[config.mk]
export PLATFORM = asap7
export DESIGN_NAME = hdlc_tx_sequencer
export DESIGN_NICKNAME = d
export VERILOG_FILES = /design/src/rtl/hdlc_tx_sequencer.sv
export SDC_FILE = /design/constraint.sdc
export NUM_CORES = 1
export LEC_CHECK = 0
export BUFFER_PORTS_ARGS = -buffer_cell BUFx4_ASAP7_75t_R
export CAP_MARGIN = 10
export CORE_UTILIZATION = 55
export CORNER = TC
export DETAILED_ROUTE_END_ITERATION = 8
export HOLD_SLACK_MARGIN = 3.0
export PLACE_DENSITY_LB_ADDON = 0.1
export SLEW_MARGIN = 0
export SYNTH_ARGS = -nofsm -noshare
export SYNTH_HDL_FRONTEND = slang
export SYNTH_SLANG_ARGS = --single-unit
[constraint.sdc]
# times in ps, capacitances in fF
create_clock -name Clk -period 780 [get_ports Clk]
set_input_delay 39 -clock Clk [delete_from_list [all_inputs] [get_ports Clk]]
set_output_delay 39 -clock Clk [all_outputs]
set_load 0.5 [all_outputs]
[src/rtl/hdlc_tx_sequencer.sv]
// hdlc_tx_sequencer
// Transmit-side HDLC controller. Pulls frame bytes from the Tx buffer and
// serialises them LSB first onto Tx as: opening flag, bit-stuffed data,
// closing flag. A rising edge on Tx_AbortFrame during a frame replaces the
// remainder with an abort sequence (0 followed by seven 1s).
//
// Ports
//   Clk              system clock, posedge
//   Rst              asynchronous reset, active low
//   Tx_Enable        start request, honoured only in IDLE
//   Tx_Len           frame length in bytes, latched on an accepted start
//   Tx_AbortFrame    abort request, rising edge significant
//   Tx_Data          buffer head byte, consumed when Tx_RdBuff=1
//   Tx_RdBuff        combinational one-cycle read strobe
//   Tx               serial line (3-stage registered pipeline, idles 1)
//   Tx_ValidFrame    frame in progress (opening flag and data)
//   Tx_AbortedTrans  sticky: last frame was aborted
//   Tx_Done          one-cycle pulse on normal completion
//
// state        | meaning
// -------------+---------------------------------------------------------
// S_IDLE       | line idles at 1, waiting for an accepted Tx_Enable
// S_START_FLAG | opening flag 01111110, first byte read in last cycle
// S_DATA       | data bits LSB first with zero insertion after five 1s
// S_END_FLAG   | closing flag 01111110, no stuffing
// S_ABORT      | abort sequence 0 then seven 1s

module hdlc_tx_sequencer #(
   parameter int MAX_BYTES = 126,
   parameter int LEN_W     = 8
) (
   input  logic             Clk,
   input  logic             Rst,
   input  logic             Tx_Enable,
   input  logic [LEN_W-1:0] Tx_Len,
   input  logic             Tx_AbortFrame,
   input  logic [7:0]       Tx_Data,
   output logic             Tx_RdBuff,
   output logic             Tx,
   output logic             Tx_ValidFrame,
   output logic             Tx_AbortedTrans,
   output logic             Tx_Done
);

   typedef enum logic [2:0] {
      S_IDLE,
      S_START_FLAG,
      S_DATA,
      S_END_FLAG,
      S_ABORT
   } state_t;

   localparam logic [LEN_W-1:0] MAX_L = LEN_W'(MAX_BYTES);

   state_t           state, state_nxt;
   logic [2:0]       cnt, cnt_nxt;
   logic [2:0]       ones, ones_nxt;
   logic             eob_pend, eob_pend_nxt;
   logic [LEN_W-1:0] rem, rem_nxt;
   logic [7:0]       shreg, shreg_nxt;
   logic             abort_q;
   logic [2:0]       pipe;
   logic             bit_int;
   logic             accept;
   logic             abort_edge;
   logic             stuff;
   logic             byte_end;

   assign accept     = (state == S_IDLE) && Tx_Enable && (Tx_Len != '0) && (Tx_Len <= MAX_L);
   assign abort_edge = Tx_AbortFrame && !abort_q && Tx_ValidFrame;
   assign stuff      = (state == S_DATA) && (ones == 3'd5);
   // A byte is finished once its 8th bit is out and no stuffed 0 is owed;
   // if the 8th bit completes a run of five 1s, eob_pend defers the end of
   // byte to the stuffing cycle.
   assign byte_end   = (state == S_DATA) &&
                       (stuff ? eob_pend
                              : ((cnt == 3'd0) && !(shreg[0] && (ones == 3'd4))));

   always_comb begin
      state_nxt    = state;
      cnt_nxt      = cnt;
      ones_nxt     = ones;
      eob_pend_nxt = eob_pend;
      rem_nxt      = rem;
      shreg_nxt    = shreg;
      bit_int      = 1'b1;
      Tx_RdBuff    = 1'b0;

      case (state)
         S_IDLE: begin
            if (accept) begin
               state_nxt = S_START_FLAG;
               cnt_nxt   = 3'd7;
               rem_nxt   = Tx_Len;
            end
         end
         S_START_FLAG: begin
            bit_int = (cnt != 3'd7) && (cnt != 3'd0);
            if (cnt == 3'd0) begin
               Tx_RdBuff    = 1'b1;
               state_nxt    = S_DATA;
               cnt_nxt      = 3'd7;
               ones_nxt     = 3'd0;
               eob_pend_nxt = 1'b0;
            end else begin
               cnt_nxt = cnt - 3'd1;
            end
         end
         S_DATA: begin
            if (stuff) begin
               bit_int  = 1'b0;
               ones_nxt = 3'd0;
            end else begin
               bit_int   = shreg[0];
               ones_nxt  = shreg[0] ? ones + 3'd1 : 3'd0;
               shreg_nxt = {1'b0, shreg[7:1]};
               cnt_nxt   = cnt - 3'd1;
               if ((cnt == 3'd0) && !byte_end)
                  eob_pend_nxt = 1'b1;
            end
            if (byte_end) begin
               eob_pend_nxt = 1'b0;
               if (rem != '0) begin
                  Tx_RdBuff = 1'b1;
               end else begin
                  state_nxt = S_END_FLAG;
                  cnt_nxt   = 3'd7;
               end
            end
         end
         S_END_FLAG: begin
            bit_int = (cnt != 3'd7) && (cnt != 3'd0);
            if (cnt == 3'd0) state_nxt = S_IDLE;
            else             cnt_nxt   = cnt - 3'd1;
         end
         S_ABORT: begin
            bit_int = (cnt != 3'd7);
            if (cnt == 3'd0) state_nxt = S_IDLE;
            else             cnt_nxt   = cnt - 3'd1;
         end
         default: state_nxt = S_IDLE;
      endcase

      if (Tx_RdBuff) begin
         shreg_nxt = Tx_Data;
         rem_nxt   = rem - LEN_W'(1);
      end

      if (abort_edge) begin
         state_nxt = S_ABORT;
         cnt_nxt   = 3'd7;
      end
   end

   always_ff @(posedge Clk or negedge Rst) begin
      if (!Rst) begin
         state           <= S_IDLE;
         cnt             <= 3'd0;
         ones            <= 3'd0;
         eob_pend        <= 1'b0;
         rem             <= '0;
         shreg           <= 8'h00;
         abort_q         <= 1'b0;
         pipe            <= 3'b111;
         Tx_ValidFrame   <= 1'b0;
         Tx_AbortedTrans <= 1'b0;
         Tx_Done         <= 1'b0;
      end else begin
         state         <= state_nxt;
         cnt           <= cnt_nxt;
         ones          <= ones_nxt;
         eob_pend      <= eob_pend_nxt;
         rem           <= rem_nxt;
         shreg         <= shreg_nxt;
         abort_q       <= Tx_AbortFrame;
         pipe          <= {pipe[1:0], bit_int};
         Tx_ValidFrame <= (state_nxt == S_START_FLAG) || (state_nxt == S_DATA);
         Tx_Done       <= (state == S_END_FLAG) && (cnt == 3'd0);
         if (abort_edge)  Tx_AbortedTrans <= 1'b1;
         else if (accept) Tx_AbortedTrans <= 1'b0;
      end
   end

   assign Tx = pipe[2];

endmodule

---- After elaboration in Yosys (flattened, before gate mapping) ----
Index checks and enable logic that the tools add are counted.
cells by class
  magnitude comparators ................... 1
  muxes and demuxes ....................... 39
  equality and inequality tests ........... 15
  reductions and logical operators ........ 34
  $add $sub $neg .......................... 3
operators with widths
  kind                                                                      number
  3-bit 2-to-1 mux                                                          16
  8-bit 2-to-1 mux                                                          6
  3-bit one-hot mux with 4 select lines                                     2
  8-bit nonzero test                                                        2
  1-bit logical AND                                                         12
  3-bit inequality test (second input constant)                             4
  1-bit 2-to-1 mux                                                          11
  2-bit nonzero test                                                        5
  3-bit by 2-bit equality test with 1-bit output (second input constant)    3
  3-bit equality test (second input constant)                               3
  8-bit by 7-bit <= comparator with 1-bit output (second input constant)    1
  8-bit by 1-bit subtractor with 8-bit output (second input constant)       1
  3-bit by 1-bit equality test with 1-bit output (second input constant)    2
  3-bit zero test                                                           2
  3-bit one-hot mux with 2 select lines                                     1
  2-bit AND reduction                                                       3
  5-bit nonzero test                                                        1
  2-bit inequality test (second input constant)                             2
  1-bit one-hot mux with 2 select lines                                     2
  4-bit AND reduction                                                       1
  2-bit OR reduction                                                        2
  3-bit by 1-bit adder with 3-bit output (second input constant)            1
  1-bit zero test                                                           3
  3-bit by 2-bit inequality test with 1-bit output (second input constant)  1
  5 further kinds                                                           5
storage, ports and cells
  input bits .............................. 20
  output and inout bits ................... 5
  register bits ........................... 33
  word-level logic and storage cells ...... 103

---- Depth between registers and ports, before layout ----
Gate-level depths: netlist (run 1).
  depth in word-level cells ............... 12
  mapped depth ............................ 9

---- Worst setup path before layout (run 1) ----
No wires, ideal clock.
  path kind ............................... reg-to-reg
  start ................................... register rem[0]
  end ..................................... register rem[3]
  path buffers ............................ 1
  cell stages (with the launch flop) ...... 10
  slack ................................... 466.4 ps
  data arrival time ....................... 305.2 ps
  required time ........................... 771.6 ps
  library setup time ...................... 8.4 ps
  cells stage by stage .................... DFFASRHQNx1 AND5x2 AND3x2 AND2x4 AO21x2 AND2x4 INVx5 BUFx12f AO32x1 AO21x2
between the ends
  cells in the longest elaborated chain, start to end .. 6
  elaborated cells on any way between the ends .. 9
  classes of those cells .................. add/sub (1); mux (4); reduce/logical (4)
RTL lines
  item                                   line  text
  from (decl)                            59    logic [LEN_W-1:0] rem, rem_nxt;
  from (signal assigned)                 173   rem <= rem_nxt;
  8-bit nonzero test                     123   if (rem != '0) begin
  1-bit 2-to-1 mux                       123
  1-bit 2-to-1 mux                       121   if (byte_end) begin
  1-bit one-hot mux with 2 select lines  89    case (state)
  2-bit nonzero test (no line)           n/a
  2-bit AND reduction (no line)          n/a
Several ways; a longest one is shown, not always the timed one.
A chain may end at the register's enable or synchronous reset.

---- Final worst setup path (run 1) ----
  start ................................... register state[2]
  end ..................................... output Tx_RdBuff
between the ends
  cells in the longest elaborated chain, start to end .. 6
  elaborated cells on any way between the ends .. 7
  classes of those cells .................. eq/ne (2); mux (3); reduce/logical (2)
RTL lines
  item                                            line        text
  from (decl)                                     55          state_t state, state_nxt;
  from (signal assigned)                          169         state <= state_nxt;
  3-bit by 2-bit equality test with 1-bit output  71, 75, 89
  1-bit logical AND                               71          assign stuff = (state == S_DATA) && (ones == 3'd5);
  1-bit 2-to-1 mux                                76          (stuff ? eob_pend
  1-bit logical AND                               75          assign byte_end = (state == S_DATA) &&
  1-bit 2-to-1 mux                                121
  1-bit one-hot mux with 2 select lines (*)       89
  to (decl)                                       38          output logic Tx_RdBuff,
Mark *: on every way between the ends. The rest lies on a longest branch, timed or not.

==> results.cfg, run 1 <==
[status]
run_status = finished, final reports clean

[setup_path]
reg2regPathDepth = 8
worst_setup_path_start_kind = register
arrival_time_at_the_worst_endpoint_ps = 391
path_class = register to output pin
critPathMaxFanout = 22
crit-reg2reg-capture = rem[4]
cp-end-kind = output pin
timing.critical_path.required_ps = 741
crit-reg2reg-launch = state[2]
ff2ff_setup_slack_ps = 406

[timing]
max_freq_ghz = 2.328
final_worst_path_period_need_ps = 429.6
final.hold.worst_slack_ps = 7.208
number_of_hold_slack_violations_in_the_final_timing_report = 0
worst_clock_skew_ps = 5.307
grt_setup_unrepaired = false
timing.slew.headroom = 0.5271
final_max_slew_viol_count = 0
timing.setup.tns_ps = 0
finalSetupViolations = 0
tightestPinTransition_ps = 151.3
layout_worst_path_cycle_share = 0.5508

[logic_synthesis]
post_synth.cell_area_avg_um2 = 0.1354
most_used_standard_cells_in_the_synthesized_netlist = INVx1, DFFASRHQNx1, AO21x1
ys_top_cells_by_area = DFFASRHQNx1, AO21x1, INVx1, AND3x1, NAND2x1
synth.ff_latch_count = 33
postSynthCellCount = 214
post-synth-top-count-cell = INVx1
yosysWarningCount = 1
synth.largest_area_cell = DFFASRHQNx1
yosysUniqueCellTypes = 36
netlist_area_um2 = 28.97
synth_seq_area_share = 0.4318
yosysTopAreaCellShare = 0.4318
flip_flop_cell_with_the_highest_count_after_synthesis = DFFASRHQNx1
ys_async_sr_fraction = 1.000

[final_layout]
layout.nets = 290
areaGrowthSynthToFinish_pct = 18.22
finalNonFillerCells = 323
ratio_of_cells_with_drive_above_1_in_the_final_layout = 0.2878
num_antenna_cells = 0
final_core_utilization = 0.6793

[cts]
clock_tree.root_cell = BUFx2
worst_setup_hold_path_clk_slew_ps = 33
worstSkewPairLatency_ps = 52
clock_tree.htree_level_count = 2
cts_buf_count = 5
postCtsResizedCells = 0
clock_tree_from_tritoncts = done
clock_sinks = 33
cts_setup_buffers = 0
ctsHoldBuffers = 2
ctsLongestPathBuffers = 2

[worst_hold_path]
worst_hold_path_type = primary input to register
worst_hold_path.num_cells = 2
worstHoldEndpoint = abort_q
timing.hold.worst.start = Tx_AbortFrame

[grt]
first_global_vias = 1965
grt_max_degree = 34
grt_util_all_layers = 0.07533
grt_first_pass_wirelength_um = 836
grt_overflow = 0

[power]
power.combinational.fraction = 0.491
power.share.clock = 0.114
switchingPower_mw = 0.09610
leakage_nw = 23.57
power_frac_seq = 0.395
vdd.ir_drop.worst_v = 0.001539
power.switching_fraction = 0.3727
total_power_mw = 0.2578
power_density_nw_per_um2 = 7528
cell_internal_pwr_mw = 0.1617

[die]
io-pin-count = 25
chipHeight_um = 9.257
initial_utilization = 0.5746
floorplan.die_area_um2 = 85.69
floorplan.die.width_um = 9.257
std_cell_rows = 26
core-area_um2 = 50.42

[placement]
place.detailed.instances = 313
portBuffers = 24
hpwl_um = 353.3
weighted_congestion_reported_at_the_end_of_routability_driven_placement = 0.5586

[drt]
drt_iter0_drc = 29
postRouteAntennaNets = 0
detailedRoute.firstPassIterationCount = 3
dr_total_vias = 2128
route.final.wire_length_um = 494
detail_route.drc_violations = 0
route.detailed.wl_per_inst_um = 1.529
drt-vias-per-instance = 6.588

[run]
max_cap_violations = 0
==> kinds of logic after synthesis <==
| group | count (synthesis) | synth area share |
|---|---|---|
| XOR/XNOR | 3 | 0.01661 |
| AND/OR/NAND/NOR | 71 | 0.2406 |
| AO/OA/AOI/OAI | 61 | 0.2214 |
| flip-flops | 33 | 0.4318 |
| buffers and inverters | 45 | 0.08807 |
| other | 1 | 0.001510 |
==> registers in the layout, indices dropped and copies added (netlist names) <==
signal           cells
Tx_Done              1
Tx_AbortedTrans      1
Tx_ValidFrame        1
ones                 3
eob_pend             1
cnt                  3
state                3
rem                  8
abort_q              1
shreg                8
pipe                 3
==> layer usage <==
layer,global-route usage,routed length [µm],up-vias
M7,0,0,-
M6,0,0,0
M5,0.02465,13,0
M4,0.03211,53,16
M3,0.1405,233,135
M2,0.1740,193,1162
M1,-,-,815
==> worst max path at each step <==
stage,from,to,slack (ps),cells after the start
CTS,state[2],Tx_RdBuff,357,7
finish,state[2],Tx_RdBuff,350,7
detailed placement,state[2],rem[4],419,8
floorplan,rem[0],rem[3],466,9
global route,state[2],Tx_RdBuff,339,7
global placement,state[2],Tx_RdBuff,422,7
==> power groups by stage <==
stage               Sequential [mW]  Combinational (mW)  Clock, mW
detailed placement            0.103               0.126          0
finish                        0.102               0.127     0.0295
global placement              0.103               0.125          0
global route                  0.104               0.132     0.0313
floorplan                    0.0941               0.120          0
CTS                           0.102               0.126     0.0298
==> metrics by stage <==
stage | setup WS, ps | instance area [µm²]
final | 350.4 | 34.25
after global routing | 338.8 | 34.25
after CTS | 356.9 | 34.25
after detailed placement | 419.5 | 33.42
after global placement | 422.4 | 33.42
after floorplan | 466.4 | 30.37
==> worst max-delay path: stages (launching register included) <==
cell	delay (ps)
DFFASRHQNx1	103
NAND2x1	25
OR5x1	67
OR2x2	34
AO21x2	26
AND2x4	25
INVx5	18
BUFx4	32
==> cell usage in the layout (no fill, tap or decap), types with 2 or more instances in the layout <==
cell type,n
AO22x1,3
AO32x1,4
OR3x1,6
AND3x1,16
BUFx4,24
OA211x2,7
OR4x1,3
NAND3x1,2
AND4x1,4
BUFx2,8
DFFASRHQNx1,33
TIEHIx1,33
NOR2x1,6
INVx1,35
AND2x2,9
AND2x4,2
XNOR2x2,3
NAND2x1,16
AO21x1,27
OA21x2,9
AO21x2,5
==> final cells by class <==
type,instances,area (µm²)
Timing Repair Buffer,26,2.595
Sequential cell,33,12.51
Multi-Input combinational cell,135,13.87
Tap cell,52,1.516
Inverter,36,1.633
Clock buffer,7,0.6124
Clock inverter,1,0.07290
Tie cell,33,1.443
Fill cell,272,16.17
No activity file was read; power rests on OpenSTA's default activity.
==> run 2: changes to the inputs <==
ABC_AREA = 1   (was unset)
clock period = 410 ps   (was 780 ps; I/O delays follow)
==> run 2 against run 1 <==
Compared with the run above:
- final cell count grew 18%
- setup slack worse by 300 ps
- register-to-register slack got worse by 350 ps
- clock power up 83%
- sequential power is 89% higher
- largest cell class unchanged
- critical endpoint is now rem[7]
- combinational power grew to 3.0 times the previous value
==> results.cfg, run 2 <==
[grt]
grt_util_all_layers = 0.07367
grt_max_degree = 31
first_global_vias = 2123
grt_overflow = 0
grt_first_pass_wirelength_um = 924

[cts]
worstSkewPairLatency_ps = 51
cts_buf_count = 5
ctsLongestPathBuffers = 2
clock_tree.htree_level_count = 2
worst_setup_hold_path_clk_slew_ps = 30
postCtsResizedCells = 0
clock_tree_from_tritoncts = done
clock_tree.root_cell = BUFx2
clock_sinks = 33

[placement]
place.detailed.instances = 354
hpwl_um = 415.3
portBuffers = 24
weighted_congestion_reported_at_the_end_of_routability_driven_placement = 0.5604

[timing]
worst_clock_skew_ps = 4.395
final_max_slew_viol_count = 0
finalSetupViolations = 0
tightestPinTransition_ps = 133.5
layout_worst_path_cycle_share = 0.8749
timing.slew.headroom = 0.5830
final_worst_path_period_need_ps = 358.7
number_of_hold_slack_violations_in_the_final_timing_report = 0
timing.setup.tns_ps = 0
max_freq_ghz = 2.788
grt_setup_unrepaired = false

[final_layout]
num_antenna_cells = 0
mostFrequentLayoutCells = INVx1, DFFASRHQNx1, TIEHIx1, NAND2x1, BUFx4
layout.nets = 344
ratio_of_cells_with_drive_above_1_in_the_final_layout = 0.2963
finalNonFillerCells = 380
layout_top_registers = rem (8), shreg (8)
final.fill_count = 326
layout_commonest_cell = INVx1
areaGrowthSynthToFinish_pct = 20.00

[die]
chipHeight_um = 9.833
floorplan.die.width_um = 9.833
std_cell_rows = 28
core-area_um2 = 58.79
io-pin-count = 25
floorplan.die_area_um2 = 96.69
initial_utilization = 0.5742

[drt]
drt_iter0_drc = 22
dr_total_vias = 2315
detailedRoute.firstPassIterationCount = 2
postRouteAntennaNets = 0
route.final.wire_length_um = 546
detail_route.drc_violations = 0
drt-vias-per-instance = 6.092
route.detailed.wl_per_inst_um = 1.437

[setup_path]
critPathSlowestCell = DFFASRHQNx1
critPathMaxStageDelay_ps = 82
ff2ff_setup_slack_ps = 51
path_class = register to register
timing.critical_path.required_ps = 441
crit-reg2reg-launch = ones[0]
crit-reg2reg-capture = rem[7]
cp-end-kind = register
arrival_time_at_the_worst_endpoint_ps = 390
critPathMaxFanout = 21
reg2regPathDepth = 8
worst_setup_path_start_kind = register
critical_path.cell_chain = INVx1 > NAND3x2 > NAND2x2 > OAI21x1 > AOI21x1 > BUFx6f > NAND2x1 > OAI22x1

[power]
power_density_nw_per_um2 = 15470
total_power_mw = 0.6267
leakage_nw = 27.81
vdd.ir_drop.worst_v = 0.003413

[logic_synthesis]
yosysWarningCount = 1
synth.largest_area_cell = DFFASRHQNx1
flip_flop_cell_with_the_highest_count_after_synthesis = DFFASRHQNx1
ys_async_sr_fraction = 1.000
post-synth-top-count-cell = INVx1
netlist_area_um2 = 33.75
yosysTopAreaCellShare = 0.3706
synth.ff_latch_count = 33
yosysUniqueCellTypes = 27
postSynthCellCount = 246
synth_seq_area_share = 0.3706
post_synth.cell_area_avg_um2 = 0.1372
ys_top_cells_by_area = DFFASRHQNx1, NAND2x1, OAI21x1, OA21x2, NOR2x1
most_used_standard_cells_in_the_synthesized_netlist = INVx1, DFFASRHQNx1, NAND2x1

[worst_hold_path]
worstHoldEndpoint = rem[1]
worst_hold_path_type = primary input to register
timing.hold.worst.start = Tx_Len[1]
worst_hold_path.num_cells = 4

[status]
run_status = finished, final reports clean

[run]
max_cap_violations = 0
run 2: changes by cell type in the layout (fill, tap and decap cells not counted), sizes merged, moves of 5 or more:
cell | previous run | this run
OA21 | 9 | 19
BUF | 33 | 53
XOR2 | 0 | 5
AND2 | 11 | 5
AND3 | 17 | 7
AOI21 | 0 | 12
NAND2 | 16 | 29
NOR3 | 1 | 7
AO21 | 32 | 13
NOR2 | 6 | 28
NAND3 | 2 | 10
OA211 | 7 | 0
OAI21 | 1 | 17
run 2: final cells by class:
type / instances / area [µm²] / share of cell area
clock buffers: 7 / 0.6124 / 0.01512
inverters: 38 / 1.677 / 0.04140
multi-input cells: 167 / 18.44 / 0.4554
flip-flops and latches: 33 / 12.51 / 0.3089
well taps: 56 / 1.633 / 0.04032
tie cells: 33 / 1.443 / 0.03564
repair buffers: 46 / 4.184 / 0.1033
run 2: repair_timing:
item,in CTS,in global routing
setup buffers,0,2
hold endpoints to repair,45,0
hold buffers,17,0
endpoints found under the setup margin,0,1
run 2: how the worst max path moves through the flow:
stage	startpoint	slack, ps	cells past startpoint	end
2_1_floorplan	state[0]	107	11	shreg[7]
3_3_place_gp	ones[0]	63	8	rem[1]
3_5_place_dp	ones[0]	57	8	rem[1]
4_1_cts	ones[0]	11	7	Tx_RdBuff
5_1_grt	ones[0]	33	8	rem[3]
6_report	ones[0]	51	8	rem[7]
run 2: power breakdown:
part	total, mW	switching (mW)	internal [mW]
Combinational	0.380	0.204	0.177
Clock	0.0539	0.0309	0.0230
Sequential	0.193	0.0410	0.152
Total	0.627	0.275	0.351
run 2: worst max-delay path, delay by kind of cell, from the launching register on:
kind / cells / cell delay, ps
compound gates: 3 / 73
buf+inv: 2 / 78
flops: 1 / 82
simple gates: 3 / 95
run 2: cells by family (layout without fill, tap and decap cells):
| kind of cell | after synthesis | after routing | synth area share |
|---|---|---|---|
| other cells | 1 | 33 | 0.001296 |
| buf+inv | 45 | 91 | 0.08164 |
| flops | 33 | 33 | 0.3706 |
| compound gates | 65 | 65 | 0.2069 |
| simple gates | 94 | 94 | 0.3015 |
| xor+xnor | 8 | 8 | 0.03801 |
run 2: metrics by stage:
stage	util	instance area [µm²]	hold WS, ps	worst slack [ps]
after floorplan	-	35.15	-6.168	106.8
final	0.6890	40.50	6.631	51.31
after global routing	0.6890	40.50	4.195	33.38
after global placement	0.6545	38.48	33.83	63.22
after CTS	0.6860	40.33	6.913	11.43
after detailed placement	0.6545	38.48	33.87	56.77
run 2: routing by layer:
| metal | routed length, µm | part of all wire | global-route usage |
|---|---|---|---|
| M2 | 218 | 0.40 | 0.1710 |
| M3 | 258 | 0.47 | 0.1413 |
| M4 | 49 | 0.090 | 0.02289 |
| M5 | 19 | 0.035 | 0.02645 |
| M6 | 0 | 0 | 0 |
| M7 | 0 | 0 | 0 |
==> run 3: changes to the inputs <==
CORE_MARGIN = 1.5   (was unset)
CORE_UTILIZATION = 53   (was 55)
==> run 3 against run 2 <==
Compared with the run above:
- first-iteration DRC count up 4.5%
- total power up 0.31%
- via count is 0.56% higher
- clock skew is essentially flat
- die area rose by 25%
- cell area up 0.25%
- core utilization fell by 3.6 points
- clock power shrank 2%
==> results.cfg, run 3 (synthesis gave the netlist of run 2 again) <==
[cts]
worstSkewPairLatency_ps = 51
worst_setup_hold_path_clk_slew_ps = 30
clock_tree.htree_level_count = 2
clock_tree_from_tritoncts = done
ctsLongestPathBuffers = 2
postCtsResizedCells = 0
clock_sinks = 33
clock_tree.root_cell = BUFx2
cts_buf_count = 5

[timing]
final_worst_path_period_need_ps = 356.4
timing.slew.headroom = 0.5828
final.hold.worst_slack_ps = 7.977
final_max_slew_viol_count = 0
max_freq_ghz = 2.806
grt_setup_unrepaired = false
post-route-worst-setup-slack_ps = 53.59
worst_clock_skew_ps = 4.352
finalSetupViolations = 0
timing.setup.tns_ps = 0
number_of_hold_slack_violations_in_the_final_timing_report = 0
tightestPinTransition_ps = 133.5
layout_worst_path_cycle_share = 0.8693

[drt]
drt_iter0_drc = 23
m2Wirelength_um = 232
route.detailed.wl_per_inst_um = 1.545
m3_wirelength_um = 286
detailedRoute.firstPassIterationCount = 2
route.final.wire_length_um = 590
dr_total_vias = 2328
drt-vias-per-instance = 6.094
postRouteAntennaNets = 0
wl_m4_um = 49
detail_route.drc_violations = 0

[setup_path]
ff2ff_setup_slack_ps = 54
crit-reg2reg-launch = ones[2]
critPathMaxFanout = 11
path_class = register to register
timing.critical_path.required_ps = 441
arrival_time_at_the_worst_endpoint_ps = 387
cp-end-kind = register
worst_setup_path_start_kind = register
setup.worst_path.start = ones[2]

[die]
core-area_um2 = 62.15
io-pin-count = 25
floorplan.die_area_um2 = 120.6
floorplan.die.width_um = 10.98
chipHeight_um = 10.98
std_cell_rows = 29
initial_utilization = 0.5430

[placement]
portBuffers = 24
hpwl_um = 443.8
weighted_congestion_reported_at_the_end_of_routability_driven_placement = 0.5237
place_worst_setup_slack_ps = 58.24
place.detailed.instances = 357

[final_layout]
finalNonFillerCells = 382
areaGrowthSynthToFinish_pct = 20.30
layout.nets = 345
layout_commonest_cell = INVx1
mostFrequentLayoutCells = INVx1, DFFASRHQNx1, TIEHIx1, NAND2x1, BUFx4
ratio_of_cells_with_drive_above_1_in_the_final_layout = 0.2963
final.fill_count = 363
num_antenna_cells = 0
layout_top_registers = rem (8), shreg (8)

[grt]
grt_util_all_layers = 0.06409
first_global_vias = 2250
grt_first_pass_wirelength_um = 1023
grt_overflow = 0
grt_max_degree = 31

[power]
leakage_nw = 28.01
power_density_nw_per_um2 = 15480
vdd.ir_drop.worst_v = 0.003254
total_power_mw = 0.6286

[worst_hold_path]
timing.hold.worst.start = Tx_AbortFrame
worst_hold_path_type = primary input to register

[status]
run_status = finished, final reports clean

[run]
max_cap_violations = 0
[run 3: cell count changes in the layout (fill, tap and decap cells not counted)]
cell,before,now
BUFx8,1,0
BUFx10,0,1
BUFx2,23,22
BUFx3,4,5
[run 3: repair_timing]
action / CTS / global route
setup buffers: 0 / 2
endpoints found under the hold margin: 45 / 0
hold buffers: 17 / 0
setup endpoints to repair: 0 / 1
[run 3: path summary, 6_finish.rpt]
| check | to | cells past startpoint |
|---|---|---|
| worst max-delay path | rem[7] | 8 |
| worst min-delay path | abort_q | 3 |
| worst max register to register | rem[7] | 8 |
| worst min register to register | pipe[1] | 1 |
| max in group asynchronous | state[2] | 5 |
| min in group asynchronous | pipe[2] | 4 |
[run 3: final cells by class]
| cell class | instances | area (µm²) | share of cell area |
|---|---|---|---|
| Clock buffer | 6 | 0.5686 | 0.01400 |
| Tie cell | 33 | 1.443 | 0.03555 |
| Tap cell | 58 | 1.691 | 0.04165 |
| Timing Repair Buffer | 47 | 4.272 | 0.1052 |
| Inverter | 38 | 1.677 | 0.04129 |
| Multi-Input combinational cell | 167 | 18.44 | 0.4542 |
| Sequential cell | 33 | 12.51 | 0.3081 |
[run 3: where the power goes]
group          total (mW)  switching [mW]  leakage [nW]  internal [mW]
logic               0.383           0.206          21.8          0.177
clock network      0.0529          0.0302         0.648         0.0227
registers           0.193          0.0410          5.53          0.152
total               0.629           0.277          28.0          0.352
[run 3: worst max-delay path, stage by stage, from the launching register on]
cell and delay [ps]:
DFFASRHQNx1 77, INVx1 35, NAND3x2 31, NAND2x2 40, OAI21x1 17, AOI21x1 48
BUFx6f 43, NAND2x1 23, OAI22x1 16
[run 3: metrics by stage]
step	util	cell area [µm²]
2_1_floorplan	-	35.15
5_1_grt	0.6533	40.61
3_3_place_gp	0.6214	38.62
3_5_place_dp	0.6214	38.62
6_report	0.6533	40.61
4_1_cts	0.6505	40.43
[run 3: layer usage]
layer / up-vias / share of wire / GRT usage
M1: 920 / - / -
M2: 1273 / 0.39 / 0.1487
M3: 116 / 0.48 / 0.1241
M4: 19 / 0.083 / 0.01938
M5: 0 / 0.036 / 0.02037
M6: 0 / 0 / 0
M7: - / 0 / 0
